`config.mk`:
```
export PLATFORM = ihp-sg13g2
export DESIGN_NAME = serial_subtractor
export DESIGN_NICKNAME = d
export VERILOG_FILES = /design/src/rtl/serial_subtractor_pkg.sv /design/src/rtl/serial_subtractor_full_adder.sv /design/src/rtl/serial_subtractor.sv
export SDC_FILE = /design/constraint.sdc
export NUM_CORES = 1
export LEC_CHECK = 0
export ABC_AREA = 1
export BUFFER_PORTS_ARGS = -buffer_cell sg13g2_buf_2
export CORE_MARGIN = 20
export CORE_UTILIZATION = 61
export CTS_BUF_LIST = sg13g2_buf_16
export DETAILED_ROUTE_END_ITERATION = 6
export GPL_TIMING_DRIVEN = 0
export PLACE_DENSITY = 0.87
export RECOVER_POWER = 100
export SYNTH_ARGS = -nofsm -noshare
export SYNTH_HDL_FRONTEND = slang
export SYNTH_SLANG_ARGS = --single-unit
```
`constraint.sdc`:
```
create_clock -name clk -period 3 [get_ports clk]
set_clock_uncertainty 0.1 [all_clocks]
set_input_delay 0.45 -clock clk [delete_from_list [all_inputs] [get_ports clk]]
set_output_delay 0.45 -clock clk [all_outputs]
set_load 0.01 [all_outputs]
```
`src/rtl/serial_subtractor_pkg.sv`:
```
// Shared types for the bit-serial subtractor.
// Holds the control FSM state encoding used by the top level.
package serial_subtractor_pkg;

    localparam int unsigned ST_W = 2;

    typedef enum logic [ST_W-1:0] {
        ST_IDLE = 2'd0,
        ST_RUN  = 2'd1,
        ST_DONE = 2'd2
    } state_t;

endpackage : serial_subtractor_pkg

```
`src/rtl/serial_subtractor_full_adder.sv`:
```
// Single-bit full adder cell used by the serial datapath.
// Combinational only; the caller registers the carry.
module serial_subtractor_full_adder (
    input  logic a_i,
    input  logic b_i,
    input  logic cin_i,
    output logic s_c,
    output logic cout_c
);

    assign s_c    = a_i ^ b_i ^ cin_i;
    assign cout_c = (a_i & b_i) | (cin_i & (a_i ^ b_i));

endmodule : serial_subtractor_full_adder

```
`src/rtl/serial_subtractor.sv`:
```
// Bit-serial N-bit subtractor: diff = a - b, one bit per clock, LSB first.
// One full-adder cell computes a + ~b + 1 with start/busy/done handshake.
module serial_subtractor
    import serial_subtractor_pkg::*;
#(
    parameter int unsigned N = 32
) (
    input  logic         clk,
    input  logic         rst,
    input  logic         start,
    input  logic [N-1:0] a,
    input  logic [N-1:0] b,
    output logic         busy,
    output logic         done,
    output logic [N-1:0] diff,
    output logic         cout,
    output logic         overflow,
    output logic         zero
);

    localparam int unsigned CNT_W = $clog2(N);
    localparam logic [CNT_W-1:0] CNT_LAST = CNT_W'(N - 1);

    state_t           state_q, state_d;
    logic [N-1:0]     a_sh_q, a_sh_d;
    logic [N-1:0]     nb_sh_q, nb_sh_d;
    logic [N-2:0]     res_q, res_d;
    logic             carry_q, carry_d;
    logic [CNT_W-1:0] cnt_q, cnt_d;
    logic             a_msb_q, a_msb_d;
    logic             b_msb_q, b_msb_d;
    logic             busy_q, busy_d;
    logic             done_q, done_d;
    logic [N-1:0]     diff_q, diff_d;
    logic             cout_q, cout_d;
    logic             ovf_q, ovf_d;
    logic             zero_q, zero_d;

    logic             sum_c;
    logic             carry_out_c;
    logic [N-1:0]     res_full_c;

    serial_subtractor_full_adder u_fa (
        .a_i    (a_sh_q[0]),
        .b_i    (nb_sh_q[0]),
        .cin_i  (carry_q),
        .s_c    (sum_c),
        .cout_c (carry_out_c)
    );

    // Partial result keeps N-1 bits; the current sum bit completes it on the last edge.
    assign res_full_c = {sum_c, res_q};

    always_comb begin
        state_d = state_q;
        a_sh_d  = a_sh_q;
        nb_sh_d = nb_sh_q;
        res_d   = res_q;
        carry_d = carry_q;
        cnt_d   = cnt_q;
        a_msb_d = a_msb_q;
        b_msb_d = b_msb_q;
        diff_d  = diff_q;
        cout_d  = cout_q;
        ovf_d   = ovf_q;
        zero_d  = zero_q;

        case (state_q)
            ST_IDLE, ST_DONE: begin
                if (start) begin
                    state_d = ST_RUN;
                    a_sh_d  = a;
                    nb_sh_d = ~b;
                    carry_d = 1'b1;
                    cnt_d   = '0;
                    a_msb_d = a[N-1];
                    b_msb_d = b[N-1];
                end else if (state_q == ST_DONE) begin
                    state_d = ST_IDLE;
                end
            end
            ST_RUN: begin
                res_d   = res_full_c[N-1:1];
                a_sh_d  = {1'b0, a_sh_q[N-1:1]};
                nb_sh_d = {1'b0, nb_sh_q[N-1:1]};
                carry_d = carry_out_c;
                if (cnt_q == CNT_LAST) begin
                    state_d = ST_DONE;
                    diff_d  = res_full_c;
                    cout_d  = carry_out_c;
                    ovf_d   = (a_msb_q != b_msb_q) && (sum_c != a_msb_q);
                    zero_d  = ~|res_full_c;
                end else begin
                    cnt_d = cnt_q + CNT_W'(1);
                end
            end
            default: state_d = ST_IDLE;
        endcase

        busy_d = (state_d == ST_RUN);
        done_d = (state_d == ST_DONE);
    end

    always_ff @(posedge clk) begin
        if (rst) begin
            state_q <= ST_IDLE;
            a_sh_q  <= '0;
            nb_sh_q <= '0;
            res_q   <= '0;
            carry_q <= 1'b0;
            cnt_q   <= '0;
            a_msb_q <= 1'b0;
            b_msb_q <= 1'b0;
            busy_q  <= 1'b0;
            done_q  <= 1'b0;
            diff_q  <= '0;
            cout_q  <= 1'b0;
            ovf_q   <= 1'b0;
            zero_q  <= 1'b0;
        end else begin
            state_q <= state_d;
            a_sh_q  <= a_sh_d;
            nb_sh_q <= nb_sh_d;
            res_q   <= res_d;
            carry_q <= carry_d;
            cnt_q   <= cnt_d;
            a_msb_q <= a_msb_d;
            b_msb_q <= b_msb_d;
            busy_q  <= busy_d;
            done_q  <= done_d;
            diff_q  <= diff_d;
            cout_q  <= cout_d;
            ovf_q   <= ovf_d;
            zero_q  <= zero_d;
        end
    end

    assign busy     = busy_q;
    assign done     = done_q;
    assign diff     = diff_q;
    assign cout     = cout_q;
    assign overflow = ovf_q;
    assign zero     = zero_q;

endmodule : serial_subtractor

```
-- Word level (Yosys, flattened, before mapping)
Index checks and enable logic that the tools add are counted.
- bits in registers: 142
- input bits: 67
- output and inout port bits: 37
- word-level logic and storage cells: 53
- add/subtract/negate cells: 1
- equal/unequal tests: 9
- mux-type cells: 13
- bitwise logic cells: 6
- reductions and logical operators: 10
- operator list (cell ; count):
    case mux 32 bit (2 select lines) ; 2
    2-to-1 mux 32 bit ; 2
    NOT 32 bit ; 1
    OR reduction 32 bit ; 1
    2-to-1 mux 5 bit ; 2
    case mux 5 bit (2 select lines) ; 1
    2-to-1 mux 2 bit ; 3
    AND reduction 2 bit ; 3
    adder 5 x 1 -> 5 bit, second input constant ; 1
    equality test 5 bit, second input constant ; 1
    equality test 2 x 1 -> 1 bit, second input constant ; 2
    equality test 2 bit, second input constant ; 2
    != test 2 bit, second input constant ; 2
    case mux 2 bit (2 select lines) ; 1
    AND reduction 3 bit ; 1
    AND 1 bit ; 2
    zero test 2 bit ; 1
    != test 1 bit ; 2
    case mux 1 bit (2 select lines) ; 1
    nonzero test 2 bit ; 1
    OR reduction 2 bit ; 1
    bitwise XOR 1 bit ; 2
    logical AND 1 bit ; 1
    zero test 1 bit ; 1
    2 further kinds ; 2

-- Longest topological paths before layout
Gate-level depths: netlist of run 1.
- word-level depth: 5
- mapped depth: 9
- gate-level depth less buffers: 8

-- Modules after synthesis
A second synthesis of run 1 with hierarchy kept.
- cells, all modules: 735
- area, all modules: 12049.4 µm²
- modules (own cells, without submodules) (module ; times used ; cells each ; area each (µm²) ; sequential area each (µm²)):
    serial_subtractor ; 1 ; 724 ; 11960.5 ; 6858.4
    serial_subtractor_full_adder ; 1 ; 11 ; 88.9 ; 0.0

-- Worst setup path after synthesis of run 1
OpenSTA, ideal clock, no wires.
- path type: in2reg
- start point: input port start
- end point: register nb_sh_q[11]
- library setup time: 0.138 ns
- arrival time: 0.963 ns
- data required time: 2.762 ns
- path slack: 1.799 ns
- stages on the path: 6
- buffers on the path: 2
- path through: nand2_1 > inv_2 > nor2_1 > buf_2 > buf_1 > a221oi_1
- word-level cells in the longest chain between the ends: 2
- ends and longest elaborated chain (item ; RTL line ; text):
    start, declared ; serial_subtractor.sv:10 ; input logic start,
    != test 2 bit (no line) ; n/a ;
    AND reduction 2 bit (no line) ; n/a ;
    end signal, assigned ; serial_subtractor.sv:123 ; nb_sh_q <= nb_sh_d;
    end, declared ; serial_subtractor.sv:26 ; logic [N-1:0] nb_sh_q, nb_sh_d;
No other way between the ends.
A chain may end at the register's enable or synchronous reset.

==> metrics.txt, run 1 <==
status finished with violations; violated checks max-fanout violations; peak fanout along the critical path 8; wire length on Metal4 3170 um; CTS buffer count 49; Yosys top cell area share 0.584; first-pass GRT wire length 48700 um; row count 35; global route overflow 0; leading area contributor after synthesis dfrbpq_1; crit path capture type flop; CTS resizes 0; Critical Path RT 3030 ps; pwr dens 393 nW/um^2; Total GRT Usage 0.138; WHS Path Cells 2; Yosys warnings 1; Worst path max stage delay 230 ps; Seq/Total Area, Yosys 0.584; setup_tns 0 ps; Cell variety after synth 21; static leakage 283 nW; most common flop cell mapped by yosys dfrbpq_1; area growth from synthesis to layout 38.2%; Mapped Cells 707; Tmin final 2050 ps; Crit path buffers/inverters 7; Remaining DRCs 0; synth cell count leaders 140 x dfrbpq_1, 132 x o21ai_1, 73 x inv_1; Final #Nets 1122; Worst setup SP type flop; FF-to-FF Start busy$_SDFF_PP0_; 1st-pass router iterations 4; WL final 32300 um; vias in the first global route 6622; H-Tree Depth 5; largest net degree at the start of global routing 17; CP max stage cell nand2_1; WL Metal3 12800 um; # IOs 104; Metal4 usage 0.0178; well tap count 0; total power 6.38 mW; post-detail-place hpwl 18300 um; HP Start diff[23]$_SDFFE_PP0P_; worst slew pin tran 256 ps; most frequent cell after synthesis dfrbpq_1; area of the mapped netlist 11700 um^2; Top Usage Layer GRT Metal2; WP depth 11; maximum clock path buffer count 3; R2R depth 11; RSZ-0062 raised after global routing false; leading cell types by total area after synthesis dfrbpq_1 58%, o21ai_1 10%, nor3_1 5.0%; design area 16200 um^2; Critical Path, Cell by Cell inv_1 > nor2_1 > buf_1 > nand3_1 > buf_1 > buf_1 > inv_1 > nand2_1 > buf_1 > buf_1 > o21ai_1; Max Cap Viol 0; CTS clk-pin slew, worst paths 20 ps; Hold Vio Cnt, Final 0; Final setup viols 0; routed via count 6761; Die ar. 32000 um^2; crit path kind flop to flop; slew margin rel. 0.898; Avg Inst Size Synth 16.6 um^2; antenna-violating nets left 0; drt initial violations 694; Antenna Cells 0; final period utilization 0.684; Metal2 wire length 16300 um; RePlAce Congestion 0.532; clock sinks 140; initial antenna violation count 0; Yosys reg bits 140; CP top delay family buffers and inverters; Post-CTS Hold Buffers 0; Post-DP Area 14100 um^2; crit path DAT 2090 ps; WL per Instance 30.3 um; Fmax 487 MHz; post-CTS setup-driven buffer insertion count 0; CTS tree built; Slew Viols, Final 0; Initial Util 0.642; worst skew pair latency 290 ps; fill count 515; CP Launch Point busy$_SDFF_PP0_; Metal3 Resource Use GR 0.188; hold slack 195 ps; Via density 6.35; buffers added on ports 103; worst hold path type flop to flop; max-fanout violation count 1; CTS root buf buf_16; Die H 179 um; Metal2 GRT Util 0.368; Max IR drop VDD 0.00964 V; fraction of layout cells with a size suffix above 1 0.113; die width 179 um; Core Area 18300 um^2; critical path's most frequent cell buf_1
-- worst reg2reg max path, stage delays in order (launching register included) --
cell and delay [ps]:
dfrbpq_1 180, inv_1 60, nor2_1 80, buf_1 180, nand3_1 120, buf_1 140
buf_1 180, inv_1 130, nand2_1 230, buf_1 180, buf_1 180, o21ai_1 160
-- kinds of logic (layout without fill, tap and decap cells) --
family / after synthesis / after routing / share of synthesized area
other cells: 1 / 140 / 0.000618
buf+inv: 134 / 353 / 0.0788
flops: 140 / 140 / 0.584
simple gates: 224 / 224 / 0.161
xor+xnor: 2 / 2 / 0.00247
compound gates: 206 / 206 / 0.173
-- routing by layer --
layer,part of all wire,vias up
Metal1,-,3093
Metal3,0.40,445
Metal5,0.0015,-
Metal2,0.50,3216
Metal4,0.098,7
-- state kept, by name, indices dropped and copies added (netlist names) --
name	flops
overflow	1
carry_q	1
diff	32
cout	1
a_msb_q	1
b_msb_q	1
busy	1
res_q	31
a_sh_q	32
cnt_q	5
nb_sh_q	32
zero	1
state_q	1
-- final timing paths --
check | endpoint | slack, ps
setup reg to reg | diff[18]$_SDFFE_PP0P_ | 950
hold reg to reg | diff[23]$_SDFFE_PP0P_ | 190
hold / removal | diff[23]$_SDFFE_PP0P_ | 190
setup / recovery | diff[18]$_SDFFE_PP0P_ | 950
-- per-stage QoR --
stage / cells / worst slack (ps) / utilization
final: 1065 / 947 / 0.888
after detailed placement: 1004 / 1210 / 0.770
after CTS: 1065 / 1280 / 0.895
after global routing: 1065 / 857 / 0.888
after floorplan: 846 / 1800 / -
after global placement: 949 / 1450 / 0.748
-- placed cells by master (no fill, tap or decap), drive strengths merged --
master,netlist,layout
a21oi,43,43
a221oi,31,31
buf,57,264
dfrbpq,140,140
inv,77,89
nand2,25,25
nand2b,1,1
nand3,36,36
nor2,63,63
nor2b,33,33
nor3,66,66
o21ai,132,132
tiehi,1,140
xnor2,2,2
-- where the power goes --
part / switching, mW / total (mW) / internal (mW)
Sequential: 0.0591 / 2.75 / 2.69
Clock: 0.870 / 3.25 / 2.38
Combinational: 0.260 / 0.388 / 0.127
-- layout make-up --
type                       count  area [um^2]  area share
buffer                        57          434      0.0267
clock buffer                  49         2220       0.137
clock inverter                12         65.3     0.00402
inverter                      77          421      0.0259
multi-input combinational    432         3950       0.243
sequential                   140         6860       0.423
tie                          140         1020      0.0626
timing repair buffer         158         1260      0.0779
Note: power is estimated with default switching activity, not from simulation.
==> inputs of run 2 (changes only) <==
--- a/config.mk
+++ b/config.mk
@@ -8,11 +8,11 @@
 export ABC_AREA = 1
 export BUFFER_PORTS_ARGS = -buffer_cell sg13g2_buf_2
 export CORE_MARGIN = 20
-export CORE_UTILIZATION = 61
+export CORE_UTILIZATION = 51
 export CTS_BUF_LIST = sg13g2_buf_16
 export DETAILED_ROUTE_END_ITERATION = 6
 export GPL_TIMING_DRIVEN = 0
-export PLACE_DENSITY = 0.87
+export PLACE_DENSITY = 0.78
 export RECOVER_POWER = 100
 export SYNTH_ARGS = -nofsm -noshare
 export SYNTH_HDL_FRONTEND = slang
==> constraint.sdc (replaced) <==
create_clock -name clk -period 1.8 [get_ports clk]
set_clock_uncertainty 0.1 [all_clocks]
set_input_delay 0.27 -clock clk [delete_from_list [all_inputs] [get_ports clk]]
set_output_delay 0.27 -clock clk [all_outputs]
set_load 0.01 [all_outputs]
==> metrics.txt, run 2 (synthesis gave the netlist of run 1 again) <==
worst slew pin tran 226 ps (was 256 ps); critical path's most frequent cell buf_1 (unchanged); Hold Vio Cnt, Final 0 (unchanged); post-CTS setup-driven buffer insertion count 0 (unchanged); largest net degree at the start of global routing 17 (unchanged); CTS root buf buf_16 (unchanged); Max IR drop VDD 0.0163 V (was 0.00964 V); Antenna Cells 0 (unchanged); buffers added on ports 103 (unchanged); CP max stage cell dfrbpq_1 (was nand2_1); Critical Path, Cell by Cell inv_1 > nor2_1 > buf_2 > nand3_1 > buf_1 > buf_2 > inv_4 > nand2_2 > buf_1 > buf_1 > o21ai_1 (was inv_1 > nor2_1 > buf_1 > nand3_1 > buf_1 > buf_1 > inv_1 > nand2_1 > buf_1 > buf_1 > o21ai_1); # IOs 104 (unchanged); WL final 25100 um (was 32300 um); CTS resizes 0 (unchanged); crit path capture type flop (unchanged); pwr dens 644 nW/um^2 (was 393 nW/um^2); CP top delay family buffers and inverters (unchanged); peak fanout along the critical path 8 (unchanged); max layer used Metal4 (was Metal5); WL Metal3 10800 um (was 12800 um); crit path kind flop to flop (unchanged); PnR worst setup slack 181 ps (was 947 ps); Via density 5.52 (was 6.35); wire length on Metal4 891 um (was 3170 um); violated checks max-fanout violations (unchanged); Final #Nets 1122 (unchanged); CTS buffer count 49 (unchanged); most frequent cells in the layout 144 x buf_1, 140 x dfrbpq_1, 140 x tiehi (was 147 x buf_1, 140 x dfrbpq_1, 140 x tiehi); Int Power 8.66 mW (was 5.20 mW); H-Tree Depth 5 (unchanged); row count 39 (was 35); Crit path buffers/inverters 7 (unchanged); Fmax 618 MHz (was 487 MHz); fin util 0.728 (was 0.888); Post-CTS Hold Buffers 0 (unchanged); final period utilization 0.899 (was 0.684); RSZ-0062 raised after global routing false (unchanged); Die ar. 36800 um^2 (was 32000 um^2); global route overflow 0 (unchanged); post-route insts no fill 1065 (unchanged); worst hold path type input pin to flop (was flop to flop); status finished with violations (unchanged); routed via count 5874 (was 6761); well tap count 0 (unchanged); sequential power share 0.438 (was 0.431); Tmin final 1620 ps (was 2050 ps); dpl ws 85.3 ps (was 1210 ps); drt initial violations 274 (was 694); Max Cap Viol 0 (unchanged); slew margin rel. 0.910 (was 0.898); CTS clk-pin slew, worst paths 20 ps (about the same); clock sinks 140 (unchanged); Die H 192 um (was 179 um); initial antenna violation count 0 (unchanged); max-fanout violation count 1 (unchanged); first-pass GRT wire length 39300 um (was 48700 um); die width 192 um (was 179 um); switching share of power 0.172 (was 0.186); Worst setup SP type flop (unchanged); Remaining DRCs 0 (unchanged); WL per Instance 23.6 um (was 30.3 um); area growth from synthesis to layout 38.2% (about the same); 1st-pass router iterations 4 (unchanged); clock share of power 0.506 (was 0.508); static leakage 497 nW (was 283 nW); post-detail-place hpwl 18700 um (was 18300 um); RePlAce Congestion 0.519 (was 0.532); DP Cell Count 1004 (unchanged); most common cell after layout, fill and taps aside buf_1 (unchanged); fraction of layout cells with a size suffix above 1 0.118 (was 0.113); vias in the first global route 6028 (was 6622); total power 10.5 mW (was 6.38 mW); antenna-violating nets left 0 (unchanged); Metal2 wire length 13400 um (was 16300 um); worst skew pair latency 290 ps (about the same); crit path DAT 1660 ps (was 2090 ps); CTS tree built (unchanged); maximum clock path buffer count 3 (unchanged); Core Area 22300 um^2 (was 18300 um^2); Total GRT Usage 0.0933 (was 0.138); combinational share of power 0.056 (was 0.061); Final setup viols 0 (unchanged); Worst path max stage delay 190 ps (was 230 ps); setup_tns 0 ps (unchanged); Critical Path RT 1840 ps (was 3030 ps); Initial Util 0.527 (was 0.642); Psw 1.80 mW (was 1.19 mW); Slew Viols, Final 0 (unchanged)
-- run 2: changes by cell type in the layout (fill, tap and decap cells not counted) --
cell,previous run,this run
inv_4,0,1
buf_2,67,71
buf_8,1,0
nand2_2,1,2
inv_1,88,86
nand2_1,24,23
inv_2,1,2
buf_1,147,144
-- run 2: power by group through the flow --
stage / clock network, mW / logic [mW] / registers (mW)
after floorplan: 0 / 0.376 / 4.57
after global placement: 0 / 0.518 / 4.59
after detailed placement: 0 / 0.568 / 4.60
after CTS: 5.32 / 0.582 / 4.58
after global routing: 5.48 / 0.661 / 4.59
final: 5.30 / 0.584 / 4.58
-- run 2: worst paths after layout --
kind / depth (start not counted) / slack, ps / endpoint / startpoint
max: 11 / 180 / diff[9]$_SDFFE_PP0P_ / busy$_SDFF_PP0_
min: 4 / 120 / nb_sh_q[31]$_SDFFE_PP0P_ / b[31]
max reg2reg: 11 / 180 / diff[9]$_SDFFE_PP0P_ / busy$_SDFF_PP0_
min reg2reg: 2 / 190 / diff[1]$_SDFFE_PP0P_ / diff[1]$_SDFFE_PP0P_
-- run 2: area by class of cell --
| cell class | instances | area (um^2) |
|---|---|---|
| Tie cell | 140 | 1020 |
| Buffer | 57 | 423 |
| Multi-Input combinational cell | 432 | 3950 |
| Clock buffer | 49 | 2220 |
| Clock inverter | 12 | 65.3 |
| Timing Repair Buffer | 158 | 1270 |
| Inverter | 77 | 428 |
| Fill cell | 1008 | 6060 |
| Sequential cell | 140 | 6860 |
-- run 2: metrics by stage --
step,instance area (um^2),hold slack (ps)
floorplan,12800,177
global placement,13700,182
detailed placement,14100,186
CTS,16400,103
global route,16200,116
finish,16200,116
-- run 2: metal layers --
layer,up-vias,global-route usage
Metal5,-,0
Metal4,0,0.00110
Metal3,160,0.145
Metal2,2620,0.238
Metal1,3094,-
-- run 2: worst min-delay path, stage by stage --
cell and delay, ps:
buf_2 60, nor2_1 50, a21oi_1 50, nor2_1 30
==> inputs of run 3 (changes only) <==
--- a/config.mk
+++ b/config.mk
@@ -6,14 +6,14 @@
 export NUM_CORES = 1
 export LEC_CHECK = 0
 export ABC_AREA = 1
-export BUFFER_PORTS_ARGS = -buffer_cell sg13g2_buf_2
+export BUFFER_PORTS_ARGS = -buffer_cell sg13g2_buf_4
 export CORE_MARGIN = 20
 export CORE_UTILIZATION = 51
 export CTS_BUF_LIST = sg13g2_buf_16
 export DETAILED_ROUTE_END_ITERATION = 6
-export GPL_TIMING_DRIVEN = 0
 export PLACE_DENSITY = 0.78
 export RECOVER_POWER = 100
+export SKIP_LAST_GASP = 1
 export SYNTH_ARGS = -nofsm -noshare
 export SYNTH_HDL_FRONTEND = slang
 export SYNTH_SLANG_ARGS = --single-unit
==> metrics.txt, run 3 (synthesis gave the netlist of run 1 again) <==
status finished with violations (unchanged); violated checks max-fanout violations (unchanged); post-CTS setup-driven buffer insertion count 0 (unchanged); 1st-pass router iterations 4 (unchanged); capture point of the worst path res_q[21]$_SDFFE_PP0P_ (was diff[9]$_SDFFE_PP0P_); largest net degree at the start of global routing 17 (unchanged); CTS clk-pin slew, worst paths 20 ps (about the same); Die H 192 um (unchanged); crit path capture type flop (unchanged); CTS root buf buf_16 (unchanged); area growth from synthesis to layout 41.4% (was 38.2%); pwr dens 631 nW/um^2 (was 644 nW/um^2); Tmin final 1550 ps (was 1620 ps); routed via count 5628 (was 5874); RSZ-0062 raised after global routing false (unchanged); initial antenna violation count 0 (unchanged); crit path DAT 1610 ps (was 1660 ps); Final #Nets 1097 (was 1122); Max Cap Viol 0 (unchanged); Worst path max stage delay 200 ps (was 190 ps); CP max stage cell nor2_1 (was dfrbpq_1); PnR worst setup slack 248 ps (was 181 ps); WL per Instance 22.2 um (was 23.6 um); Int Power 8.68 mW (was 8.66 mW); Remaining DRCs 0 (unchanged); fin util 0.745 (was 0.728); sequential power share 0.437 (was 0.438); drt initial violations 312 (was 274); Antenna Cells 0 (unchanged); CTS tree built (unchanged); CP Launch Point busy$_SDFF_PP0_ (unchanged); global route overflow 0 (unchanged); max-fanout violation count 1 (unchanged); CTS resizes 0 (unchanged); Slew Viols, Final 0 (unchanged); Total GRT Usage 0.0865 (was 0.0933); setup_tns 0 ps (unchanged); worst slew pin tran 237 ps (was 226 ps); worst hold path type input pin to flop (unchanged); Initial Util 0.527 (unchanged); WL Metal3 9800 um (was 10800 um); die width 192 um (unchanged); post-route insts no fill 1040 (was 1065); R2R depth 9 (was 11); Metal2 wire length 12800 um (was 13400 um); Psw 1.79 mW (was 1.80 mW); Fmax 644 MHz (was 618 MHz); Max IR drop VDD 0.0159 V (was 0.0163 V); switching share of power 0.171 (was 0.172); well tap count 0 (unchanged); buffers added on ports 103 (unchanged); H-Tree Depth 5 (unchanged); dpl ws 264 ps (was 85.3 ps); Hold Vio Cnt, Final 0 (unchanged); static leakage 490 nW (was 497 nW); # IOs 104 (unchanged); post-detail-place hpwl 16900 um (was 18700 um); total power 10.5 mW (about the same); Register Area 6860 um^2 (unchanged); Worst setup SP type flop (unchanged); vias in the first global route 5831 (was 6028); RePlAce Congestion 0.520 (was 0.519); peak fanout along the critical path 8 (unchanged); clock share of power 0.507 (was 0.506); Critical Path RT 1860 ps (was 1840 ps); DP Cell Count 979 (was 1004); row count 39 (unchanged); final period utilization 0.862 (was 0.899); CTS buffer count 49 (unchanged); Multi-input gate area 3950 um^2 (about the same); RR Endpoint res_q[21]$_SDFFE_PP0P_ (was diff[9]$_SDFFE_PP0P_); Post-CTS Hold Buffers 0 (unchanged); Core Area 22300 um^2 (unchanged); Die ar. 36800 um^2 (unchanged); combinational share of power 0.056 (about the same); Critical Path, Cell by Cell inv_1 > nor2_1 > buf_1 > inv_1 > buf_1 > buf_4 > buf_1 > o21ai_1 > a21oi_1 (was inv_1 > nor2_1 > buf_2 > nand3_1 > buf_1 > buf_2 > inv_4 > nand2_2 > buf_1 > buf_1 > o21ai_1); WHS Path Cells 2 (was 4); worst skew pair latency 280 ps (was 290 ps); wire length on Metal4 526 um (was 891 um); clock sinks 140 (unchanged); Final setup viols 0 (unchanged); most frequent cells in the layout 140 x dfrbpq_1, 140 x tiehi, 132 x o21ai_1 (was 144 x buf_1, 140 x dfrbpq_1, 140 x tiehi); antenna-violating nets left 0 (unchanged); Via density 5.41 (was 5.52); FF-to-FF Start busy$_SDFF_PP0_ (unchanged); maximum clock path buffer count 3 (unchanged); WL final 23100 um (was 25100 um); slew margin rel. 0.905 (was 0.910); max layer used Metal5 (was Metal4); crit path kind flop to flop (unchanged); first-pass GRT wire length 36900 um (was 39300 um); fraction of layout cells with a size suffix above 1 0.121 (was 0.118); fill count 961 (was 1008); R2R Setup Slk 250 ps (was 180 ps); critical path's most frequent cell buf_1 (unchanged)
## run 3: power groups by stage
stage                     registers (mW)  logic (mW)  clock network (mW)
after floorplan                     4.57       0.376                   0
after global placement              4.59       0.562                   0
after detailed placement            4.60       0.574                   0
after CTS                           4.57       0.582                5.34
after global routing                4.59       0.666                5.50
final                               4.57       0.587                5.31
## run 3: through the flow
stage                     hold WS (ps)  instance area, um^2
after floorplan                    177                12800
after global placement             187                14400
after detailed placement           189                14400
after CTS                         26.3                16700
after global routing              19.3                16600
final                             38.8                16600
## run 3: layer usage
metal | up-vias | GRT usage
Metal1 | 3042 | -
Metal2 | 2493 | 0.226
Metal3 | 91 | 0.131
Metal4 | 2 | 0
Metal5 | - | 0
## run 3: cell type report
type	count	share of cell area
inverter	77	0.0258
tie	140	0.0612
timing repair buffer	190	0.124
clock inverter	12	0.00393
clock buffer	49	0.134
multi-input combinational	432	0.238
sequential	140	0.413
## run 3: worst max-delay path, delay by kind of cell, from the launching register on
| kind | cells | cell delay (ps) |
|---|---|---|
| AOI/OAI and AO/OA | 2 | 170 |
| buffers and inverters | 6 | 770 |
| DFF | 1 | 180 |
| and+or+nand+nor | 1 | 200 |
## run 3: how the worst min path moves through the flow
| stage | startpoint | end | slack, ps |
|---|---|---|---|
| after detailed placement | diff[19]$_SDFFE_PP0P_ | diff[19]$_SDFFE_PP0P_ | 190 |
| after global placement | diff[20]$_SDFFE_PP0P_ | diff[20]$_SDFFE_PP0P_ | 190 |
| after floorplan | res_q[0]$_SDFFE_PP0P_ | res_q[0]$_SDFFE_PP0P_ | 180 |
| after global routing | rst | cnt_q[3]$_SDFFE_PP0P_ | 20 |
| after CTS | rst | cnt_q[3]$_SDFFE_PP0P_ | 30 |
| final | rst | cnt_q[3]$_SDFFE_PP0P_ | 40 |
